==> src/rtl/seq_shift_unit_if.sv <==
// seq_shift_unit_if: launch/result bus of the multi-cycle shift engine.
// The sequencer side (master) drives start/in/op/amt and observes the
// result; the engine side (slave) drives out/busy/done.
// SHIFT_CARRY_EN adds the cout signal (last bit shifted out).
interface seq_shift_unit_if #(
  parameter int WIDTH = 16,
  parameter int AMT_W = 4
);
  logic             start;
  logic [WIDTH-1:0] in;
  logic [1:0]       op;
  logic [AMT_W-1:0] amt;
  logic [WIDTH-1:0] out;
  logic             busy;
  logic             done;
`ifdef SHIFT_CARRY_EN
  logic             cout;
`endif

  modport master (
    output start, in, op, amt,
`ifdef SHIFT_CARRY_EN
    input  cout,
`endif
    input  out, busy, done
  );

  modport slave (
    input  start, in, op, amt,
`ifdef SHIFT_CARRY_EN
    output cout,
`endif
    output out, busy, done
  );
endinterface

==> src/rtl/seq_shift_unit.sv <==
// seq_shift_unit: multi-cycle LSL/LSR/ASR engine, one bit position per clock.
// Handshake: start is sampled only in IDLE; busy is high in SHIFT; done is a
// one-cycle pulse with out valid. out holds until the next accepted start.
// Optional feature macro: SHIFT_CARRY_EN (adds cout, the last bit shifted out).
module seq_shift_unit #(
  parameter int WIDTH = 16,
  parameter int AMT_W = 4
) (
  input  logic            clk,
  input  logic            reset,
  seq_shift_unit_if.slave bus
);

  typedef enum logic [1:0] {
    ST_IDLE  = 2'd0,
    ST_SHIFT = 2'd1,
    ST_DONE  = 2'd2
  } state_e;

  typedef enum logic [1:0] {
    OP_PASS = 2'd0,
    OP_LSL  = 2'd1,
    OP_LSR  = 2'd2,
    OP_ASR  = 2'd3
  } op_e;

  state_e           state_q, state_d;
  op_e              op_q,    op_d;
  logic [WIDTH-1:0] out_q,   out_d;
  logic [AMT_W-1:0] count_q, count_d;
`ifdef SHIFT_CARRY_EN
  logic             cout_q,  cout_d;
`endif

  // Single-position shift of the working register. Amounts >= WIDTH need no
  // special casing: repeated steps drain to zero (LSL/LSR) or all sign bits
  // (ASR) on their own.
  function automatic logic [WIDTH-1:0] shift1(input logic [WIDTH-1:0] v,
                                              input op_e o);
    logic [WIDTH-1:0] r;
    case (o)
      OP_LSL:  r = {v[WIDTH-2:0], 1'b0};
      OP_LSR:  r = {1'b0, v[WIDTH-1:1]};
      OP_ASR:  r = {v[WIDTH-1], v[WIDTH-1:1]};
      default: r = v;
    endcase
    return r;
  endfunction

  // State and datapath registers; reset aborts any operation in flight.
  always_ff @(posedge clk) begin
    if (reset) begin
      state_q <= ST_IDLE;
      op_q    <= OP_PASS;
      out_q   <= '0;
      count_q <= '0;
`ifdef SHIFT_CARRY_EN
      cout_q  <= 1'b0;
`endif
    end else begin
      state_q <= state_d;
      op_q    <= op_d;
      out_q   <= out_d;
      count_q <= count_d;
`ifdef SHIFT_CARRY_EN
      cout_q  <= cout_d;
`endif
    end
  end

  // Next-state and datapath update: capture on accepted start, one step per
  // SHIFT edge, DONE always lasts a single cycle.
  always_comb begin
    state_d = state_q;
    op_d    = op_q;
    out_d   = out_q;
    count_d = count_q;
`ifdef SHIFT_CARRY_EN
    cout_d  = cout_q;
`endif
    case (state_q)
      ST_IDLE: begin
        if (bus.start) begin
          out_d   = bus.in;
          count_d = bus.amt;
          op_d    = op_e'(bus.op);
`ifdef SHIFT_CARRY_EN
          cout_d  = 1'b0;
`endif
          // Pass-through and zero-length shifts skip SHIFT entirely.
          if (bus.op == OP_PASS || bus.amt == '0) state_d = ST_DONE;
          else                                    state_d = ST_SHIFT;
        end
      end
      ST_SHIFT: begin
        out_d   = shift1(out_q, op_q);
        count_d = count_q - AMT_W'(1);
`ifdef SHIFT_CARRY_EN
        cout_d  = (op_q == OP_LSL) ? out_q[WIDTH-1] : out_q[0];
`endif
        if (count_q == AMT_W'(1)) state_d = ST_DONE;
      end
      ST_DONE: state_d = ST_IDLE;
      default: state_d = ST_IDLE;
    endcase
  end

  assign bus.out  = out_q;
  assign bus.busy = (state_q == ST_SHIFT);
  assign bus.done = (state_q == ST_DONE);
`ifdef SHIFT_CARRY_EN
  assign bus.cout = cout_q;
`endif

endmodule

==> src/flat_wrapper.sv <==
// flat-port wrapper written by rule: the top's interface ports become plain ports
module seq_shift_unit_flat 
#(
  parameter int WIDTH = 16,
  parameter int AMT_W = 4
)
  (clk, reset, bus_start, bus_in, bus_op, bus_amt, bus_out, bus_busy, bus_done);
  seq_shift_unit_if #(.WIDTH(WIDTH), .AMT_W(AMT_W)) bus_i ();
  input  logic clk;
  input  logic reset;
  input wire logic [$bits(bus_i.start)-1:0] bus_start;
  input wire logic [$bits(bus_i.in)-1:0] bus_in;
  input wire logic [$bits(bus_i.op)-1:0] bus_op;
  input wire logic [$bits(bus_i.amt)-1:0] bus_amt;
  output wire logic [$bits(bus_i.out)-1:0] bus_out;
  output wire logic [$bits(bus_i.busy)-1:0] bus_busy;
  output wire logic [$bits(bus_i.done)-1:0] bus_done;
  assign bus_i.start = bus_start;
  assign bus_i.in = bus_in;
  assign bus_i.op = bus_op;
  assign bus_i.amt = bus_amt;
  assign bus_out = bus_i.out;
  assign bus_busy = bus_i.busy;
  assign bus_done = bus_i.done;
  seq_shift_unit #(.WIDTH(WIDTH), .AMT_W(AMT_W)) u_core (.clk(clk), .reset(reset), .bus(bus_i));
endmodule
==> config.mk <==
export PLATFORM = asap7
export DESIGN_NAME = seq_shift_unit_flat
export DESIGN_NICKNAME = d
export VERILOG_FILES = /design/src/rtl/seq_shift_unit_if.sv /design/src/rtl/seq_shift_unit.sv /design/src/flat_wrapper.sv
export SDC_FILE = /design/constraint.sdc
export NUM_CORES = 1
export LEC_CHECK = 0
export BUFFER_PORTS_ARGS = -buffer_cell BUFx4_ASAP7_75t_R
export CELL_PAD_IN_SITES_DETAIL_PLACEMENT = 0
export CELL_PAD_IN_SITES_GLOBAL_PLACEMENT = 2
export CORE_MARGIN = 2
export CORE_UTILIZATION = 34
export CORNER = WC
export CTS_CLUSTER_SIZE = 24
export DETAILED_ROUTE_END_ITERATION = 12
export PLACE_DENSITY_LB_ADDON = 0.1
export SYNTH_ARGS = -nofsm -noshare
export SYNTH_HDL_FRONTEND = slang
export SYNTH_SLANG_ARGS = --single-unit
==> constraint.sdc <==
# times in ps, capacitances in fF
create_clock -name clk -period 456 [get_ports clk]
set_input_delay 22.8 -clock clk [delete_from_list [all_inputs] [get_ports clk]]
set_output_delay 22.8 -clock clk [all_outputs]
set_load 1 [all_outputs]
==> flow_summary.json, run 1 <==
{
  "status": "completed",
  "grtUsageTotal_pct": 4.74,
  "p_leak_uw": 0.345,
  "multi_input_area_um2": 13.1,
  "reg2reg_depth": 4,
  "arrival_ps": 458,
  "path_max_fanout": 15,
  "hold_viol_final": 0,
  "ys_warn_count": 1,
  "r2r_end": "u_core.bus.out[2]",
  "syn_inst": 216,
  "postRouteAntennaNets": 0,
  "cts_tree": "built",
  "htree_num_levels": 1,
  "drc": 0,
  "hold_class": "input pin to register",
  "grt_pass1_wl_um": 973,
  "core_area_um2": 71.0,
  "cts_resized": 0,
  "hold-path-endpoint": "u_core.count_q[0]",
  "holdPathStages": 3,
  "finalClockSkew_ps": 7.54,
  "clk_pin_slew_ps": 69,
  "drive_gt1_share_pct": 49.2,
  "synth-seq-cells": 24,
  "die-height_um": 12.6,
  "drtIter0Drc": 51,
  "firstDrtPassIters": 3,
  "critPathLaunchType": "register",
  "tightest_slew_ps": 208,
  "cts-root-buf": "BUFx2",
  "clk_path_buf_depth": 2,
  "final_common_cell": "BUFx4",
  "slew_violations": 0,
  "rrSetupSlack_ps": 55,
  "post-place-ws_ps": 63.6,
  "fp.dieW_um": 12.6,
  "yosysSeqAreaShare_pct": 28.2,
  "grt_pass1_vias": 1892,
  "cts_sinks": 24,
  "num_rows": 31,
  "relSlewSlack_pct": 34.9,
  "die_area_um2": 158,
  "yosysUniqueCellTypes": 23,
  "ir_worst_vdd_mv": 1.23,
  "drv_cap": 0,
  "min-delay-start": "bus_amt[0]",
  "overflow": 0,
  "critical_path_class": "register to register",
  "r2r_start": "u_core.op_q[1]",
  "antenna_cells": 0,
  "ios": 43,
  "grt_max_degree": 22,
  "postCtsSetupRepairBufs": 0,
  "finalCriticalPeriod_ps": 401,
  "wl_um": 614,
  "drt-wirelength-per-cell_um": 2.01,
  "via_count": 1902,
  "io_buffers": 42,
  "clk_latency_ps": 77,
  "fmax_ghz": 2.49,
  "area_growth_pct": 16.7,
  "gp_congestion": 0.526,
  "rsz0062_at_grt": "no",
  "final_cell_mix": "42 x BUFx4, 34 x AO21x1, 30 x OA21x2",
  "nNetsFinal": 270,
  "via_per_inst": 6.22,
  "n_fill_cell": 390,
  "endpoint_kind": "register",
  "required_ps": 513,
  "synth_nets": 241,
  "start_util_pct": 35.0,
  "syn_area_um2": 24.9,
  "synth.avg_cell_area_um2": 0.115,
  "setup_viol": 0,
  "hpwl_um": 456,
  "holdBufCountCts": 5,
  "seqCellArea_um2": 7.01,
  "fin_ws_ps": 54.9,
  "power_density_nw_per_um2": 6490,
  "min_period_over_period_pct": 88.0,
  "finalSetupTns_ps": 0,
  "cts_buffers": 3
}
-- kinds of logic (layout without fill, tap and decap cells) --
logic type             count (synthesis)  in the layout  synth area share, %
AO/OA/AOI/OAI                         92             92                 38.1
flip-flops                            24             24                 28.2
buffers and inverters                 61             89                 19.0
XOR/XNOR                               2              2                 1.29
AND/OR/NAND/NOR                       37             37                 13.4
-- cells in the mapped netlist (all sizes together) --
| cell | n | share of area, % |
|---|---|---|
| BUF | 33 | 14 |
| AOI21 | 1 | 0.47 |
| AND2 | 3 | 1.1 |
| OR3 | 3 | 1.1 |
| XOR2 | 1 | 0.65 |
| AND4 | 4 | 1.6 |
| OA211 | 20 | 9.4 |
| AND3 | 3 | 1.1 |
| OR2 | 1 | 0.35 |
| NAND2 | 21 | 7.4 |
| INV | 28 | 5.0 |
| AOI211 | 3 | 2.1 |
| XNOR2 | 1 | 0.65 |
| AO21 | 34 | 12 |
| OAI21 | 4 | 1.9 |
| OR4 | 2 | 0.82 |
| OA21 | 30 | 12 |
| DFFHQN | 24 | 28 |
-- where the power goes --
| group | internal (uW) | leakage, uW | switching, uW |
|---|---|---|---|
| clock network | 8.44 | 0.00471 | 16.1 |
| logic | 53.7 | 0.272 | 39.8 |
| registers | 62.8 | 0.0685 | 7.21 |
| total | 125 | 0.345 | 63.0 |
-- stage by stage --
stage	total power [uW]	hold slack [ps]	area, um2	instances	utilization [%]
2_1_floorplan	156	14.1	24.9	216	-
3_3_place_gp	165	54.8	28.2	296	39.8
3_5_place_dp	166	54.5	28.2	296	39.8
4_1_cts	190	4.31	28.9	305	40.8
5_1_grt	197	0.288	29.0	306	40.9
6_report	188	6.48	29.0	306	40.9
-- registers in the layout, indices dropped and copies added (netlist names) --
signal	cells
u_core.op_q	2
u_core.state_q	2
u_core.bus.out	16
u_core.count_q	4
-- worst max path at each step --
stage	start	end	depth (start not counted)
2_1_floorplan	u_core.op_q[1]	u_core.bus.out[1]	6
3_3_place_gp	u_core.op_q[1]	u_core.bus.out[9]	4
3_5_place_dp	u_core.op_q[1]	u_core.bus.out[9]	4
4_1_cts	u_core.op_q[1]	u_core.bus.out[5]	4
5_1_grt	u_core.state_q[1]	bus_done	4
6_report	u_core.op_q[1]	u_core.bus.out[2]	4
-- critical path, cell delays in order, from the launching register on --
cell and delay, ps:
DFFHQNx2 135, INVx1 31, OR3x2 58, NAND2x1 85, OA211x2 72
-- per-layer routing --
layer | global-route usage (%) | wire (um) | vias up
M1 | - | - | 775
M4 | 1.55 | 45 | 29
M3 | 9.43 | 293 | 97
M7 | 0 | 0 | -
M5 | 1.72 | 26 | 0
M2 | 10.2 | 248 | 1001
M6 | 0 | 0 | 0
-- layout make-up --
type                       count  area share (%)
timing repair buffer          57            18.8
sequential                    24            24.2
clock buffer                   4            1.16
multi-input combinational    131            45.3
tap                           62            6.23
inverter                      28            4.32
(Power assumes the default switching activity.)
==> run 2: changes to the inputs <==
--- a/config.mk
+++ b/config.mk
@@ -13,7 +13,8 @@
 export CORNER = WC
 export CTS_CLUSTER_SIZE = 24
 export DETAILED_ROUTE_END_ITERATION = 12
-export PLACE_DENSITY_LB_ADDON = 0.1
+export GPL_TIMING_DRIVEN = 1
+export PLACE_DENSITY = 0.9
 export SYNTH_ARGS = -nofsm -noshare
 export SYNTH_HDL_FRONTEND = slang
 export SYNTH_SLANG_ARGS = --single-unit
==> flow_summary.json, run 2 (same netlist as run 1, synthesis figures left out) <==
{
  "via_per_inst": 6.16,
  "post-place-ws_ps": 60.9,
  "n_fill_cell": 392,
  "postRouteAntennaNets": 0,
  "fin_util_pct": 40.7,
  "required_ps": 433,
  "fin_cells": 304,
  "drtIter0Drc": 83,
  "fin_ws_ps": 46.5,
  "finalSetupTns_ps": 0,
  "grt_pass1_wl_um": 880,
  "wl_um": 553,
  "finalClockSkew_ps": 8.49,
  "largest_reg_flops": 16,
  "arrival_ps": 387,
  "drv_cap": 0,
  "grt_max_degree": 22,
  "power_density_nw_per_um2": 6380,
  "cts_tree": "built",
  "whs_ps": 11.3,
  "grtUsageTotal_pct": 4.21,
  "antenna_cells": 0,
  "min_period_over_period_pct": 89.8,
  "critical_path_class": "register to primary output",
  "clk_latency_ps": 74,
  "drive_gt1_share_pct": 48.8,
  "critPathLaunchType": "register",
  "drc": 0,
  "relSlewSlack_pct": 37.7,
  "gp_congestion": 0.525,
  "tightest_slew_ps": 199,
  "rsz0062_at_grt": "no",
  "ir_worst_vdd_mv": 1.79,
  "via_count": 1872,
  "die_area_um2": 158,
  "core_area_um2": 71.0,
  "num_rows": 31,
  "drt-wirelength-per-cell_um": 1.82,
  "fmax_ghz": 2.44,
  "fp.dieW_um": 12.6,
  "die-height_um": 12.6,
  "p_leak_uw": 0.345,
  "path_max_fanout": 12,
  "status": "completed",
  "firstDrtPassIters": 3,
  "clk_pin_slew_ps": 59,
  "endpoint_kind": "primary output",
  "area_growth_pct": 16.2,
  "cts_resized": 0,
  "slowest_delay_ps": 114,
  "cts_sinks": 24,
  "hold_class": "input pin to register",
  "cts-root-buf": "BUFx2",
  "overflow": 0,
  "final_common_cell": "BUFx4",
  "holdBufCountCts": 3,
  "cts_buffers": 3,
  "postCtsSetupRepairBufs": 0,
  "hold_viol_final": 0,
  "ios": 43,
  "setup_viol": 0,
  "grt_pass1_vias": 1807,
  "clk_path_buf_depth": 2,
  "placed_cells": 295,
  "start_util_pct": 35.0,
  "final_cell_mix": "42 x BUFx4, 34 x AO21x1, 30 x OA21x2",
  "critPathSlowestCell": "DFFHQNx1",
  "htree_num_levels": 1,
  "slew_violations": 0,
  "nNetsFinal": 268,
  "hpwl_um": 433,
  "io_buffers": 42,
  "crit_chain": "INVx3 > NAND2x1 > BUFx6f > INVx1 > BUFx4",
  "finalCriticalPeriod_ps": 409
}
[run 2: cell types whose count changed in the layout (fill, tap and decap cells not counted)]
| cell | delta |
|---|---|
| BUFx2 | -2 |
| BUFx4f | -1 |
| BUFx6f | +1 |
[run 2: area by class of cell]
class	count	area [um2]	area share, %
repair buffers	55	5.39	18.7
well taps	62	1.81	6.26
flip-flops and latches	24	7.01	24.3
multi-input cells	131	13.1	45.5
inverters	28	1.25	4.34
clock buffers	4	0.292	1.01
[run 2: where the power goes]
part	total (uW)	switching, uW	internal [uW]	leakage (uW)
registers	70.5	7.71	62.7	0.0685
clock network	21.6	14.6	6.98	0.00377
logic	92.3	38.2	53.8	0.272
[run 2: worst paths after layout]
check / depth (start not counted) / startpoint / end / slack (ps)
setup / recovery: 5 / u_core.state_q[0] / bus_busy / 47
hold / removal: 3 / bus_amt[0] / u_core.count_q[0] / 11
setup reg to reg: 4 / u_core.op_q[1] / u_core.bus.out[1] / 53
hold reg to reg: 1 / u_core.count_q[3] / u_core.count_q[3] / 92
[run 2: layer usage]
layer | vias up | wire length [um] | global-route usage (%)
M6 | 0 | 0 | 0
M3 | 104 | 269 | 8.59
M7 | - | 0 | 0
M2 | 966 | 206 | 8.42
M4 | 31 | 46 | 1.85
M5 | 0 | 31 | 1.54
M1 | 771 | - | -
[run 2: through the flow]
step           power (uW)  cell area [um2]
3_3_place_gp          165             28.2
2_1_floorplan         156             24.9
5_1_grt               192             28.9
6_report              184             28.9
4_1_cts               185             28.8
3_5_place_dp          165             28.2
[run 2: worst max-delay path: cells and delay by family (launching register included)]
kind,cells,cell delay (ps)
buf+inv,4,142
flops,1,114
simple gates,1,56
==> run 3: changes to the inputs <==
--- a/config.mk
+++ b/config.mk
@@ -8,7 +8,7 @@
 export BUFFER_PORTS_ARGS = -buffer_cell BUFx4_ASAP7_75t_R
 export CELL_PAD_IN_SITES_DETAIL_PLACEMENT = 0
 export CELL_PAD_IN_SITES_GLOBAL_PLACEMENT = 2
-export CORE_MARGIN = 2
+export CORE_MARGIN = 1
 export CORE_UTILIZATION = 34
 export CORNER = WC
 export CTS_CLUSTER_SIZE = 24
==> flow_summary.json, run 3 (same netlist as run 1, synthesis figures left out) <==
{
  "r2r_end": "u_core.bus.out[3]",
  "fin_util_pct": 40.7,
  "final_cell_mix": "42 x BUFx4, 34 x AO21x1, 30 x OA21x2",
  "ios": 43,
  "arrival_ps": 388,
  "drv_cap": 0,
  "firstDrtPassIters": 3,
  "cts-root-buf": "BUFx2",
  "cts_tree": "built",
  "clk_latency_ps": 74,
  "min_period_over_period_pct": 90.0,
  "die-height_um": 10.6,
  "r2r_start": "u_core.state_q[0]",
  "power_density_nw_per_um2": 6410,
  "n_fill_cell": 370,
  "cts_resized": 0,
  "overflow": 0,
  "critical_path_class": "register to primary output",
  "finalSetupTns_ps": 0,
  "slew_violations": 0,
  "fmax_ghz": 2.44,
  "via_per_inst": 6.28,
  "critPathSlowestCell": "DFFHQNx1",
  "start_util_pct": 35.0,
  "via_count": 1910,
  "ir_worst_vdd_mv": 1.56,
  "hold_class": "input pin to register",
  "path_max_fanout": 12,
  "multi_input_area_um2": 13.1,
  "die_area_um2": 111,
  "area_growth_pct": 16.1,
  "grt_pass1_wl_um": 837,
  "slowest_delay_ps": 114,
  "endpoint_kind": "primary output",
  "nNetsFinal": 268,
  "antenna_cells": 0,
  "status": "completed",
  "min-delay-start": "bus_amt[0]",
  "drive_gt1_share_pct": 48.8,
  "postRouteAntennaNets": 0,
  "drt-wirelength-per-cell_um": 1.74,
  "relSlewSlack_pct": 36.6,
  "wl_um": 528,
  "seqCellArea_um2": 7.01,
  "reg2reg_depth": 4,
  "grt_max_degree": 32,
  "cts_buffers": 3,
  "placed_cells": 295,
  "grt_pass1_vias": 1852,
  "finalPower_uw": 185,
  "rsz0062_at_grt": "no",
  "largest_reg_flops": 16,
  "postCtsSetupRepairBufs": 0,
  "hold-path-endpoint": "u_core.count_q[0]",
  "holdPathStages": 3,
  "drc": 0,
  "rrSetupSlack_ps": 86,
  "crit_chain": "INVx3 > NAND2x1 > BUFx6f > INVx1 > BUFx4",
  "clk_path_buf_depth": 2,
  "cts_sinks": 24,
  "tightest_slew_ps": 203,
  "fp.dieW_um": 10.6,
  "p_leak_uw": 0.344,
  "hpwl_um": 384,
  "fin_cells": 304,
  "finalClockSkew_ps": 6.32,
  "critPathLaunchType": "register",
  "htree_num_levels": 1,
  "num_rows": 31,
  "required_ps": 433,
  "gp_congestion": 0.507,
  "core_area_um2": 71.0,
  "final_common_cell": "BUFx4",
  "io_buffers": 42,
  "drtIter0Drc": 32,
  "grtUsageTotal_pct": 5.88,
  "holdBufCountCts": 3,
  "hold_viol_final": 0,
  "finalCriticalPeriod_ps": 411,
  "clk_pin_slew_ps": 63,
  "setup_viol": 0
}
## run 3: cell types whose count changed in the layout (fill, tap and decap cells not counted)
cell	before	now
BUFx5	0	1
BUFx6f	2	1
## run 3: how the worst max path moves through the flow
stage                              end               from  slack [ps]
floorplan            u_core.bus.out[1]     u_core.op_q[1]         102
global placement    u_core.bus.out[14]  u_core.state_q[0]         105
detailed placement   u_core.bus.out[3]  u_core.state_q[0]         101
CTS                           bus_busy  u_core.state_q[0]          46
global route                  bus_busy  u_core.state_q[0]          28
finish                        bus_busy  u_core.state_q[0]          45
## run 3: power breakdown
| part | switching (uW) | total, uW | internal (uW) |
|---|---|---|---|
| registers | 6.51 | 69.3 | 62.7 |
| clock network | 14.9 | 21.9 | 6.98 |
| logic | 39.7 | 93.7 | 53.8 |
| total | 61.1 | 185 | 123 |
## run 3: worst max-delay path, delay by kind of cell, from the launching register on
family	cells	cell delay, ps
DFF	1	114
and+or+nand+nor	1	55
buffers and inverters	4	141
## run 3: per-stage QoR
stage | hold slack [ps] | setup WS, ps | area [um2]
2_1_floorplan | 14.1 | 102 | 24.9
3_3_place_gp | 57.0 | 105 | 28.2
3_5_place_dp | 56.7 | 101 | 28.2
4_1_cts | 0.0590 | 46.2 | 28.7
5_1_grt | 3.87 | 27.8 | 28.9
6_report | 7.97 | 45.5 | 28.9
## run 3: final cells by class
type                            count  share of cell area [%]
Clock buffer                        4                    1.01
Sequential cell                    24                    24.3
Multi-Input combinational cell    131                    45.5
Timing Repair Buffer               55                    18.6
Inverter                           28                    4.34
Tap cell                           62                    6.26
## run 3: per-layer routing
layer,wire [um],share of wire [%],global-route usage (%),vias up
M7,0,0,0,-
M6,0,0,0,0
M5,24,4.5,2.05,0
M4,32,6.1,1.83,30
M3,265,50,12.1,101
M2,206,39,12.5,1008
M1,-,-,-,771
